File: config.mk
export PLATFORM = asap7
export DESIGN_NAME = deserializer
export DESIGN_NICKNAME = d
export VERILOG_FILES = /design/src/rtl/deserializer.sv
export SDC_FILE = /design/constraint.sdc
export NUM_CORES = 1
export LEC_CHECK = 0
export ABC_AREA = 1
export ABC_CLOCK_PERIOD_IN_PS = 250
export BUFFER_PORTS_ARGS = -buffer_cell BUFx2_ASAP7_75t_R
export CORE_MARGIN = 1.5
export CORE_UTILIZATION = 45
export CORNER = TC
export DETAILED_ROUTE_END_ITERATION = 10
export PLACE_DENSITY = 0.66
export SLEW_MARGIN = 30
export SYNTH_ARGS = -nofsm -noshare
export SYNTH_HDL_FRONTEND = slang
export SYNTH_SLANG_ARGS = --single-unit
File: constraint.sdc
# times in ps, capacitances in fF
create_clock -name clk_i -period 250 [get_ports clk_i]
set_input_delay 37.5 -clock clk_i [delete_from_list [all_inputs] [get_ports clk_i]]
set_output_delay 37.5 -clock clk_i [all_outputs]
set_load 5 [all_outputs]
File: src/rtl/deserializer.sv
// Serial-to-parallel word assembler: MSB-first bits qualified by a valid run, left-aligned output word plus bit count.
// Optional DESERIALIZER_SHORT_DROP_EN discards words that end with only 1 or 2 bits.
module deserializer #(
  parameter int unsigned DATA_BUS_WIDTH = 16,
  parameter int unsigned DATA_MOD_WIDTH = 4
) (
  input  logic                      clk_i,
  input  logic                      srst_i,
  input  logic                      ser_data_i,
  input  logic                      ser_data_val_i,
  output logic [DATA_BUS_WIDTH-1:0] deser_data_o,
  output logic [DATA_MOD_WIDTH-1:0] deser_data_mod_o,
  output logic                      deser_data_val_o,
  output logic                      busy_o
);

  localparam int unsigned CNT_WIDTH = DATA_MOD_WIDTH + 1;

  typedef enum logic {
    IDLE = 1'b0,
    RECV = 1'b1
  } state_t;

  state_t                    state;
  logic [CNT_WIDTH-1:0]      cnt;
  logic [DATA_BUS_WIDTH-1:0] buffer;

  logic [DATA_MOD_WIDTH-1:0] idx;
  logic [DATA_BUS_WIDTH-1:0] buf_upd;
  logic [CNT_WIDTH-1:0]      cnt_inc;
  logic                      short_word;

  // Next buffer image with the incoming bit placed at its left-aligned slot.
  always_comb begin
    idx          = DATA_MOD_WIDTH'(DATA_BUS_WIDTH - 1) - cnt[DATA_MOD_WIDTH-1:0];
    buf_upd      = buffer;
    buf_upd[idx] = ser_data_i;
    cnt_inc      = cnt + CNT_WIDTH'(1);
`ifdef DESERIALIZER_SHORT_DROP_EN
    short_word   = (cnt == CNT_WIDTH'(1)) || (cnt == CNT_WIDTH'(2));
`else
    short_word   = 1'b0;
`endif
  end

  always_ff @(posedge clk_i) begin
    if (srst_i) begin
      state            <= IDLE;
      cnt              <= '0;
      buffer           <= '0;
      deser_data_o     <= '0;
      deser_data_mod_o <= '0;
      deser_data_val_o <= 1'b0;
      busy_o           <= 1'b0;
    end else begin
      deser_data_val_o <= 1'b0;
      case (state)
        IDLE: begin
          if (ser_data_val_i) begin
            // First bit of a word: clear stale contents so unfilled LSBs read as zero.
            buffer <= {ser_data_i, {(DATA_BUS_WIDTH-1){1'b0}}};
            cnt    <= CNT_WIDTH'(1);
            state  <= RECV;
            busy_o <= 1'b1;
          end
        end
        RECV: begin
          if (ser_data_val_i) begin
            buffer <= buf_upd;
            cnt    <= cnt_inc;
            if (cnt_inc == CNT_WIDTH'(DATA_BUS_WIDTH)) begin
              deser_data_o     <= buf_upd;
              deser_data_mod_o <= cnt_inc[DATA_MOD_WIDTH-1:0];
              deser_data_val_o <= 1'b1;
              cnt              <= '0;
              state            <= IDLE;
              busy_o           <= 1'b0;
            end
          end else begin
            if (!short_word) begin
              deser_data_o     <= buffer;
              deser_data_mod_o <= cnt[DATA_MOD_WIDTH-1:0];
              deser_data_val_o <= 1'b1;
            end
            cnt    <= '0;
            state  <= IDLE;
            busy_o <= 1'b0;
          end
        end
        default: state <= IDLE;
      endcase
    end
  end

endmodule

; ---- Word-level counts from Yosys, hierarchy flattened
; Index checks and enable logic that the tools add are counted.
[totals]
register_bits = 44
inputBits = 4
[classes]
n_reduce_logical = 5
magnitude_cmp = 2
n_bitwise = 1
mux = 24
n_eq_ne = 5
addsub = 2
[ops]
columns = cell, count
row1 = $mux W16, 4
row2 = $pmux W16 S2, 1
row3 = $bwmux W16, 1
row4 = $mux W5, 3
row5 = $pmux W5 S2, 1
row6 = $mux W1, 9
row7 = $mux W4, 2
row8 = $reduce_and A2 Y1, 3
row9 = $add A5 B1 Y5 const B, 1
row10 = $eq A5 B5 Y1 const B, 1
row11 = $lt A4 B5 Y1 const B, 1
row12 = $demux W1 S4, 1
row13 = $ge A4 B1 Y1 const B, 1
row14 = $ne A2 B2 Y1 const B, 2
row15 = $pmux W1 S2, 2
row16 = $sub A4 B4 Y4 const A, 1
row17 = $ne A3 B2 Y1 const B, 1
row18 = $ne A2 B1 Y1 const B, 1
row19 = $reduce_or A2 Y1, 1
row20 = $logic_and A1 B1 Y1, 1
row21 = $not A1 Y1, 1

; ---- Logic depth before layout (Yosys ltp)
; Gate-level depths: netlist (run 1).
[depth]
depth_word = 8
depth_mapped = 8
depth_no_buf = 6

; ---- Worst setup path before layout (run 1)
; No wires, ideal clock.
[synth_path]
path_kind = flip-flop to flip-flop
startpoint = reg cnt[0]
endpoint = reg deser_data_o[8]
t_required_ps = 229.6
arrival_time_ps = 247.3
synth_period_minus_slack_ps = 267.7
n_path_buf = 2
path_slack_ps = -17.7
path_stages_with_launch = 9
path_cell_list = DFFHQNx1 BUFx6f NOR2x2 NAND2x2 OAI21x1 AOI21x1 BUFx6f NAND2x1 NAND2x2
[synth_via]
elab_chain_cells = 8
[synth_rtl]
columns = item, line_no
row1 = start: declaration, 25  ; logic [CNT_WIDTH-1:0] cnt;
row2 = start signal: assignment, 70  ; cnt <= cnt_inc;
row3 = $sub A4 B4 Y4, 35  ; idx = DATA_MOD_WIDTH'(DATA_BUS_WIDTH - 1) - cnt[DATA_MOD_WIDTH-1:0];
row4 = $lt A4 B5 Y1 (not written as such) / $ge A4 B1 Y1 (equally long branches), 37  ; buf_upd[idx] = ser_data_i;
row5 = $logic_and A1 B1 Y1 (not written as such), 37
row6 = $mux W1 (not written as such), 37
row7 = $demux W1 S4, 37
row8 = $bwmux W16, 37
row9 = $mux W16, 71  ; if (cnt_inc == CNT_WIDTH'(DATA_BUS_WIDTH)) begin
row10 = $mux W16, 68  ; if (ser_data_val_i) begin
row11 = end signal: assignment, 72  ; deser_data_o <= buf_upd;
row12 = end signal: assignment, 81  ; deser_data_o <= buffer;
row13 = end: declaration, 11  ; output logic [DATA_BUS_WIDTH-1:0] deser_data_o,
; Several ways; a longest one is shown, not always the timed one. The select of a mux whose other input is x is not followed.
; A chain may end at the register's enable or synchronous reset.

; ---- Worst setup path after layout (run 1)
[layout_path]
startpoint = reg cnt[0]
endpoint = reg deser_data_o[9]
; Same word-level chain as after synthesis.

==> run_results.csv, run 1 <==
group,metric,value,unit
outcome,status,"complete, but fails checks",
outcome,violations,"setup timing",
die,io_pins,26,
global_routing,grt_pass1_vias,2447,
sta,fin_skew,6.273,ps
global_routing,grt_pass1_wl,1140,um
pwr,p_total,0.3527,mW
sta,max_freq,3.965,GHz
sta,min_period,252.2,ps
routing,first_pass_iters,2,
flow_run,maxCapViolations,0,
finish,antennaDiodeCount,0,
sta,setup_tns,-3.476,ps
finish,area_delta_synth_final,11.80,%
die,die_w,12.23,um
routing,vias,2566,
setup_path,crit_type,"flip-flop to flip-flop",
setup_path,cp.arrival,295,ps
global_routing,track_usage,5.859,%
logic_synthesis,syn-cell-area,38.32,um2
pwr,peakVddDrop,2267,uV
clock_tree,cts_num_sinks,44,
pwr,pwr-share-clk,28.6,%
logic_synthesis,yosysSeqAreaShare,33.49,%
routing,wl_per_cell,1.678,um
global_routing,overflow,0,
setup_path,r2r-end,"deser_data_o[9]$_SDFFE_PP0P_",
setup_path,max_stage_delay,69,ps
clock_tree,cts_buffer_depth,2,
clock_tree,cts_tree,"done",
setup_path,cp-end-kind,"flip-flop",
place,place.gp.congestion,0.5373,
finish,nNetsFinal,344,
sta,period_share,100.9,%
logic_synthesis,yosys-top-cells-area,"DFFHQNx1 (33%), OAI21x1 (12%), AOI21x1 (11%), NAND2x1 (8.4%), NAND3x1 (7.1%)",
setup_path,rr_worst_depth,7,
die,coreArea,81.79,um2
hold_path,hold_path_class,"input pin to flip-flop",
die,die_area,149.5,um2
logic_synthesis,synth.avg_cell_area,0.1244,um2
routing,vias_per_cell,6.305,
routing,wl,683,um
setup_path,startpoint_type,"flip-flop",
place,postPlaceCellArea,42.01,um2
sta,rsz0062_at_grt,"true",
clock_tree,clock_latency,56,ps
logic_synthesis,synth.distinct_cells,22,
setup_path,r2r_slack,-2,ps
pwr,swShare,27.61,%
sta,hold_viol,0,
finish,fin_util,52.37,%
finish,drive_above_1_share,26.39,%
sta,relSlewSlack,63.05,%
routing,drc,0,
die,start_util,46.84,%
pwr,seqPwrFrac,59.6,%
logic_synthesis,ys.flop_type,"DFFHQNx1",
setup_path,worst_path_max_delay_cell,"DFFHQNx1",
sta,finalMaxSlewViolations,0,
logic_synthesis,yosysTopAreaCell,"DFFHQNx1",
clock_tree,htree_levels,2,
hold_path,hold_path_startpoint,"srst_i",
logic_synthesis,ys_seq_elements,44,
place,portBuffers,25,
logic_synthesis,yosysTopAreaCellShare,33.49,%
setup_path,rr_startpoint,"cnt[0]$_SDFFE_PP0P_",
clock_tree,clock-root-buffer,"BUFx2",
logic_synthesis,yosys_warnings,1,
routing,drt_iter0_markers,51,
routing,antenna_left,0,
logic_synthesis,synth_cells,308,
sta,setup_viol,3,
die,die_y,12.23,um
setup_path,crit_fanout,8,
die,rows,33,
clock_tree,cts_made_buffers,5,
pwr,p_comb_share,11.8,%
pwr,p_int,0.2553,mW
setup_path,crit_required,293,ps
logic_synthesis,synth_common_cells,"INVx1 (48), DFFHQNx1 (44), OAI21x1 (38), NAND2x1 (37), AOI21x1 (35)",
hold_path,holdPathStages,4,
setup_path,worstPathCellList,"BUFx3, INVx1, NOR2x1, NAND3x1, AOI21x1, OAI21x1, NAND2x2",
logic_synthesis,yosysMostFrequentCell,"INVx1",
finish,stdcell_area,42.84,um2
global_routing,grt_start_max_net_pins,21,
sta,worst_slew_pin_slew,118.3,ps
clock_tree,cts.clk_slew.worst_paths,40,ps
clock_tree,postCtsHoldBufs,0,
hold_path,hold_end,"deser_data_mod_o[0]$_SDFFE_PP0P_",
logic_synthesis,syn_nets,312,
place,dp_hpwl,511.2,um
pwr,p_per_area,8233,nW/um2
pwr,switchingPower,0.09739,mW
logic_synthesis,synthArstFlopShare,0,%
sta,timing.final.ws_setup,-2.187,ps
pwr,p_leak,38.51,nW
per-layer routing:
metal | wire length (um) | share of wire, % | track usage [%] | up-vias
M1 | - | - | - | 1043
M2 | 281 | 41 | 13.19 | 1393
M3 | 342 | 50 | 12.00 | 105
M4 | 44 | 6.4 | 1.835 | 25
M5 | 14 | 2.0 | 1.260 | 0
M6 | 0 | 0 | 0 | 0
M7 | 0 | 0 | 0 | -
flip-flops by register name, indices dropped and copies added (netlist names):
signal / count
buffer: 16
deser_data_o: 16
cnt: 5
deser_data_mod_o: 4
busy_o: 1
deser_data_val_o: 1
state: 1
worst max-delay path by stage:
| stage | startpoint | end | slack [ps] | cells after the start |
|---|---|---|---|---|
| floorplan | cnt[1]$_SDFFE_PP0P_ | deser_data_o[8]$_SDFFE_PP0P_ | -15 | 8 |
| global placement | cnt[0]$_SDFFE_PP0P_ | deser_data_o[9]$_SDFFE_PP0P_ | 10 | 7 |
| detailed placement | cnt[0]$_SDFFE_PP0P_ | deser_data_o[14]$_SDFFE_PP0P_ | 4 | 7 |
| CTS | cnt[0]$_SDFFE_PP0P_ | deser_data_o[14]$_SDFFE_PP0P_ | 0.2 | 7 |
| global route | cnt[0]$_SDFFE_PP0P_ | deser_data_o[9]$_SDFFE_PP0P_ | -9 | 7 |
| finish | cnt[0]$_SDFFE_PP0P_ | deser_data_o[9]$_SDFFE_PP0P_ | -2 | 7 |
area by class of cell:
type / instances / area, um2
inverter: 50 / 2.216
tap: 66 / 1.925
multi-input combinational: 198 / 21.84
sequential: 44 / 12.83
clock buffer: 8 / 0.6269
fill: 452 / 38.96
timing repair buffer: 41 / 3.397
metrics by stage:
stage | hold slack [ps] | instances | worst slack [ps]
3_3_place_gp | 51.41 | 398 | 10.27
4_1_cts | 24.07 | 406 | 0.1516
3_5_place_dp | 52.02 | 398 | 4.243
5_1_grt | 23.83 | 407 | -9.476
2_1_floorplan | 50.18 | 308 | -14.94
6_report | 24.55 | 407 | -2.187
logic make-up after synthesis:
logic type / count (synthesis) / share of synthesized area [%]
DFF: 44 / 33.49
and+or+nand+nor: 97 / 26.94
buffers and inverters: 66 / 9.665
xor gates and xnor gates: 1 / 0.4186
AOI/OAI and AO/OA: 100 / 29.49
timing repair:
action                     in CTS  in global routing
setup buffers                   0                  1
setup endpoints to repair       0                 19
resized for setup               0                  1
cells in the final DEF, fill, tap and decap left out, drive strengths merged:
| cell type | n |
|---|---|
| INV | 50 |
| NOR2 | 27 |
| AO21 | 5 |
| XOR2 | 1 |
| NAND3 | 17 |
| OA21 | 19 |
| DFFHQN | 44 |
| BUF | 49 |
| AND2 | 7 |
| AOI211 | 1 |
| NOR3 | 1 |
| OR3 | 1 |
| NAND2 | 44 |
| OAI21 | 38 |
| AOI21 | 35 |
| OA211 | 2 |
critical path, delay by kind of cell, from the launching register on:
family                 cells  cell delay, ps
and+or+nand+nor            3              78
buffers and inverters      2              55
AOI/OAI and AO/OA          2              36
DFF                        1              69
power by group through the flow:
stage | combinational (mW) | sequential (mW) | clock [mW]
CTS | 0.0418 | 0.210 | 0.103
detailed placement | 0.0417 | 0.220 | 0
floorplan | 0.0355 | 0.219 | 0
finish | 0.0417 | 0.210 | 0.101
global route | 0.0436 | 0.210 | 0.108
global placement | 0.0417 | 0.220 | 0
(Power assumes the default switching activity.)
==> inputs of run 2 (changes only) <==
--- a/config.mk
+++ b/config.mk
@@ -17,3 +17,4 @@
 export SYNTH_ARGS = -nofsm -noshare
 export SYNTH_HDL_FRONTEND = slang
 export SYNTH_SLANG_ARGS = --single-unit
+export TNS_END_PERCENT = 5
==> run 2 against run 1 <==
  * The run still ends with setup timing unresolved
  * Flip-flop and latch count unchanged
  * Count of clock-buffer cells in the layout is the same
  * Register-to-register slack barely moved
  * Critical endpoint unchanged
  * Via count shrank 0.39%
  * Non-clock buffer count shrank 1
  * Final area decreased by 0.48%
  * Global-route usage stayed put
  * Highest routed layer unchanged
  * Fmax up 0.33%
  * Sequential power about the same
  * Power barely moved
==> run_results.csv, run 2 (synthesis results as in run 1) <==
group,metric,value,unit
die,die_w,12.23,um
place,portBuffers,25,
die,rows,33,
hold_path,holdPathStages,4,
global_routing,grt_pass1_vias,2447,
sta,hold_slack,24.53,ps
clock_tree,cts_num_sinks,44,
finish,drive_above_1_share,25.88,%
routing,antenna_left,0,
finish,nNetsFinal,343,
setup_path,cp-end-kind,"flip-flop",
sta,hold_viol,0,
place,dpl_worst_slack,4.243,ps
outcome,violations,"setup timing",
setup_path,crit_required,292,ps
pwr,p_per_area,8266,nW/um2
sta,worst_slew_pin_slew,122.3,ps
clock_tree,cts_buffer_depth,2,
die,io_pins,26,
pwr,peakVddDrop,2287,uV
sta,rsz0062_at_grt,"true",
routing,drc,0,
routing,first_pass_iters,2,
setup_path,rr_worst_depth,7,
die,die_area,149.5,um2
sta,min_period,251.3,ps
clock_tree,cts.clk_slew.worst_paths,40,ps
setup_path,crit_fanout,8,
sta,max_freq,3.979,GHz
clock_tree,clock-root-buffer,"BUFx2",
routing,wl,682,um
clock_tree,postCtsHoldBufs,0,
setup_path,max_stage_delay,68,ps
sta,timing.final.ws_setup,-1.350,ps
clock_tree,post-cts-setup-buffer-count,0,
setup_path,crit_type,"flip-flop to flip-flop",
finish,area_delta_synth_final,11.26,%
finish,fin_util,52.12,%
setup_path,startpoint_type,"flip-flop",
routing,vias_per_cell,6.296,
sta,setup_viol,1,
flow_run,maxCapViolations,0,
finish,final_cell_mix,"INVx1 (48), DFFHQNx1 (44), OAI21x1 (38)",
sta,fin_skew,5.833,ps
sta,relSlewSlack,61.78,%
place,place.gp.congestion,0.5373,
place,dp_hpwl,511.2,um
hold_path,hold_path_class,"input pin to flip-flop",
pwr,p_leak,38.02,nW
routing,drt_iter0_markers,57,
finish,top_regs,"buffer x16, deser_data_o x16, cnt x5",
setup_path,worstPathCellList,"BUFx3, INVx1, NOR2x1, NAND3x1, AOI21x1, OAI21x1, NAND2x2",
sta,period_share,100.5,%
global_routing,grt_pass1_wl,1140,um
global_routing,overflow,0,
setup_path,cp.arrival,294,ps
routing,wl_per_cell,1.680,um
finish,final_common_cell,"INVx1",
clock_tree,cts_tree,"done",
sta,finalMaxSlewViolations,0,
clock_tree,cts_made_buffers,5,
global_routing,grt_start_max_net_pins,21,
clock_tree,cts_resized,0,
global_routing,track_usage,5.859,%
finish,fill_cells,453,
place,dp_cells,398,
routing,vias,2556,
die,die_y,12.23,um
die,coreArea,81.79,um2
clock_tree,htree_levels,2,
outcome,status,"complete, but fails checks",
finish,final_cells,406,
finish,antennaDiodeCount,0,
die,start_util,46.84,%
clock_tree,clock_latency,56,ps
setup_path,worst_path_max_delay_cell,"DFFHQNx1",
run 2: final timing paths:
path / end / from / slack [ps]
hold / removal: deser_data_mod_o[0]$_SDFFE_PP0P_ / srst_i / 25
setup / recovery: deser_data_o[9]$_SDFFE_PP0P_ / cnt[0]$_SDFFE_PP0P_ / -1
setup reg to reg: deser_data_o[9]$_SDFFE_PP0P_ / cnt[0]$_SDFFE_PP0P_ / -1
hold reg to reg: deser_data_mod_o[3]$_SDFFE_PP0P_ / deser_data_mod_o[3]$_SDFFE_PP0P_ / 50
run 2: metrics by stage:
| step | setup TNS (ps) | power (mW) | instance area, um2 |
|---|---|---|---|
| after floorplan | -149.1 | 0.2549 | 38.40 |
| after global placement | 0 | 0.2614 | 42.01 |
| after detailed placement | 0 | 0.2615 | 42.01 |
| after CTS | 0 | 0.3546 | 42.63 |
| after global routing | -53.56 | 0.3620 | 42.63 |
| final | -1.350 | 0.3524 | 42.63 |
run 2: routing by layer:
metal / vias up / global-route usage (%) / wire length [um]
M5: 0 / 1.260 / 14
M2: 1382 / 13.19 / 282
M7: - / 0 / 0
M4: 23 / 1.835 / 46
M1: 1041 / - / -
M3: 110 / 12.00 / 339
M6: 0 / 0 / 0
run 2: report_power, final:
| group | switching [mW] | total [mW] | internal, mW |
|---|---|---|---|
| Clock | 0.0653 | 0.101 | 0.0355 |
| Sequential | 0.00148 | 0.210 | 0.209 |
| Combinational | 0.0304 | 0.0416 | 0.0111 |
run 2: critical path: cells and delay by family, from the launching register on:
family / cells / cell delay (ps)
flip-flops: 1 / 68
AO/OA/AOI/OAI: 2 / 36
AND/OR/NAND/NOR: 3 / 78
buffers and inverters: 2 / 55
run 2: cell type report:
class / count / area [um2] / share of cell area, %
Multi-Input combinational cell: 198 / 21.78 / 51.09
Inverter: 50 / 2.216 / 5.198
Clock buffer: 8 / 0.6269 / 1.471
Tap cell: 66 / 1.925 / 4.514
Sequential cell: 44 / 12.83 / 30.10
Timing Repair Buffer: 40 / 3.251 / 7.627
==> inputs of run 3 (changes only) <==
--- a/config.mk
+++ b/config.mk
@@ -6,13 +6,15 @@
 export NUM_CORES = 1
 export LEC_CHECK = 0
 export ABC_AREA = 1
-export ABC_CLOCK_PERIOD_IN_PS = 250
+export ABC_CLOCK_PERIOD_IN_PS = 320
 export BUFFER_PORTS_ARGS = -buffer_cell BUFx2_ASAP7_75t_R
 export CORE_MARGIN = 1.5
 export CORE_UTILIZATION = 45
 export CORNER = TC
 export DETAILED_ROUTE_END_ITERATION = 10
-export PLACE_DENSITY = 0.66
+export GPL_TIMING_DRIVEN = 0
+export PLACE_DENSITY = 0.64
+export SKIP_LAST_GASP = 1
 export SLEW_MARGIN = 30
 export SYNTH_ARGS = -nofsm -noshare
 export SYNTH_HDL_FRONTEND = slang
==> constraint.sdc (replaced) <==
# times in ps, capacitances in fF
create_clock -name clk_i -period 320 [get_ports clk_i]
set_input_delay 48 -clock clk_i [delete_from_list [all_inputs] [get_ports clk_i]]
set_output_delay 48 -clock clk_i [all_outputs]
set_load 5 [all_outputs]
==> run 3 against run 2 <==
  * Via count down 2.3%
  * Largest power group unchanged
  * Highest routed layer unchanged
  * Utilization increased by 0.20 points
  * Hold slack gained 3.1 ps
  * The run now ends clean
==> run_results.csv, run 3 (synthesis results as in run 1) <==
group,metric,value,unit
clock_tree,cts_tree,"done",
sta,worst_slew_pin_slew,108.1,ps
global_routing,overflow,0,
outcome,status,"completed",
clock_tree,htree_levels,2,
finish,fin_util,52.32,%
setup_path,setup.worst_path.start,"cnt[0]$_SDFFE_PP0P_",
clock_tree,clock_latency,56,ps
pwr,p_int,0.2159,mW
pwr,p_per_area,6931,nW/um2
finish,final_common_cell,"INVx1",
finish,seq_area,12.83,um2
sta,hold_slack,27.60,ps
setup_path,crit_path_end,"deser_data_o[10]$_SDFFE_PP0P_",
clock_tree,cts_made_buffers,5,
finish,multiInputGateArea,21.78,um2
clock_tree,cts_buffer_depth,2,
die,coreArea,81.79,um2
clock_tree,cts.clk_slew.worst_paths,44,ps
sta,setup_viol,0,
clock_tree,cts_resized,0,
pwr,p_leak,38.13,nW
routing,drc,0,
flow_run,maxCapViolations,0,
global_routing,grt_pass1_wl,1104,um
setup_path,rr_startpoint,"cnt[0]$_SDFFE_PP0P_",
die,start_util,46.84,%
die,die_area,149.5,um2
finish,final_cells,405,
place,dp_cells,397,
pwr,peakVddDrop,1794,uV
pwr,seqPwrFrac,55.3,%
clock_tree,postCtsHoldBufs,0,
pwr,swShare,27.20,%
die,die_w,12.23,um
sta,finalMaxSlewViolations,0,
sta,timing.final.ws_setup,14.27,ps
sta,relSlewSlack,66.22,%
setup_path,cp.depth,8,
sta,min_period,305.7,ps
setup_path,worst_path_max_delay_cell,"DFFHQNx1",
finish,area_delta_synth_final,11.68,%
routing,wl,679,um
global_routing,track_usage,5.740,%
finish,fill_cells,460,
setup_path,r2r-end,"deser_data_o[10]$_SDFFE_PP0P_",
setup_path,crit_family,"simple AND/OR/NAND/NOR gates",
die,die_y,12.23,um
global_routing,grt_pass1_vias,2373,
place,portBuffers,23,
pwr,pwr-share-clk,33.7,%
finish,nNetsFinal,342,
finish,top_regs,"buffer x16, deser_data_o x16, cnt x5",
setup_path,worstPathCellList,"BUFx6f, NOR2x2, NAND2x2, OAI21x1, AOI21x1, BUFx6f, NAND2x1, NAND2x2",
routing,vias,2498,
setup_path,startpoint_type,"flip-flop",
finish,final_cell_mix,"INVx1 (48), DFFHQNx1 (44), OAI21x1 (38)",
routing,vias_per_cell,6.168,
sta,period_share,95.54,%
pwr,p_total,0.2966,mW
hold_path,hold_path_class,"input pin to flip-flop",
place,dpl_worst_slack,20.10,ps
setup_path,path_buf_inv,2,
routing,drt_iter0_markers,40,
setup_path,cp-end-kind,"flip-flop",
place,place.gp.congestion,0.5386,
setup_path,crit_fanout,10,
global_routing,grt_start_max_net_pins,15,
routing,antenna_left,0,
sta,max_freq,3.271,GHz
place,postPlaceCellArea,41.92,um2
pwr,switchingPower,0.08069,mW
setup_path,max_stage_delay,61,ps
setup_path,cp.arrival,349,ps
clock_tree,clock-root-buffer,"BUFx2",
pwr,p_comb_share,11.0,%
routing,first_pass_iters,2,
finish,stdcell_area,42.79,um2
place,dp_hpwl,511.8,um
routing,wl_per_cell,1.677,um
setup_path,crit_type,"flip-flop to flip-flop",
finish,antennaDiodeCount,0,
setup_path,crit_required,363,ps
clock_tree,cts_num_sinks,44,
sta,rsz0062_at_grt,"false",
finish,drive_above_1_share,25.66,%
sta,setup_tns,0,ps
sta,hold_viol,0,
clock_tree,post-cts-setup-buffer-count,0,
sta,fin_skew,5.863,ps
setup_path,rr_worst_depth,8,
die,rows,33,
die,io_pins,26,
setup_path,r2r_slack,14,ps
run 3: metal layers:
layer | vias up | GRT usage (%) | routed length [um]
M7 | - | 0 | 0
M6 | 0 | 0 | 0
M5 | 0 | 1.506 | 17
M4 | 23 | 1.702 | 42
M3 | 88 | 11.54 | 335
M2 | 1348 | 13.05 | 283
M1 | 1039 | - | -
run 3: how the worst min path moves through the flow:
stage	startpoint	to	depth (start not counted)
after floorplan	deser_data_mod_o[0]$_SDFFE_PP0P_	deser_data_mod_o[0]$_SDFFE_PP0P_	1
after global placement	deser_data_mod_o[1]$_SDFFE_PP0P_	deser_data_mod_o[1]$_SDFFE_PP0P_	1
after detailed placement	deser_data_mod_o[2]$_SDFFE_PP0P_	deser_data_mod_o[2]$_SDFFE_PP0P_	1
after CTS	ser_data_val_i	deser_data_o[3]$_SDFFE_PP0P_	4
after global routing	ser_data_val_i	deser_data_o[3]$_SDFFE_PP0P_	4
final	ser_data_val_i	deser_data_o[3]$_SDFFE_PP0P_	4
run 3: layout make-up:
class                           instances  share of cell area (%)
Multi-Input combinational cell        198                   50.90
Sequential cell                        44                   29.98
Inverter                               50                   5.179
Tap cell                               66                   4.497
Timing Repair Buffer                   23                   3.918
Buffer                                 16                   3.475
Clock buffer                            7                   1.806
Clock inverter                          1                  0.2385
run 3: power by group through the flow:
stage	sequential, mW	clock [mW]	combinational, mW
CTS	0.164	0.102	0.0330
global route	0.164	0.108	0.0343
floorplan	0.171	0	0.0277
finish	0.164	0.100	0.0327
global placement	0.172	0	0.0330
detailed placement	0.172	0	0.0329
run 3: worst min-delay path: cells and delay by family:
family	cells	cell delay (ps)
compound gates	2	27
simple gates	1	8
buf+inv	1	22
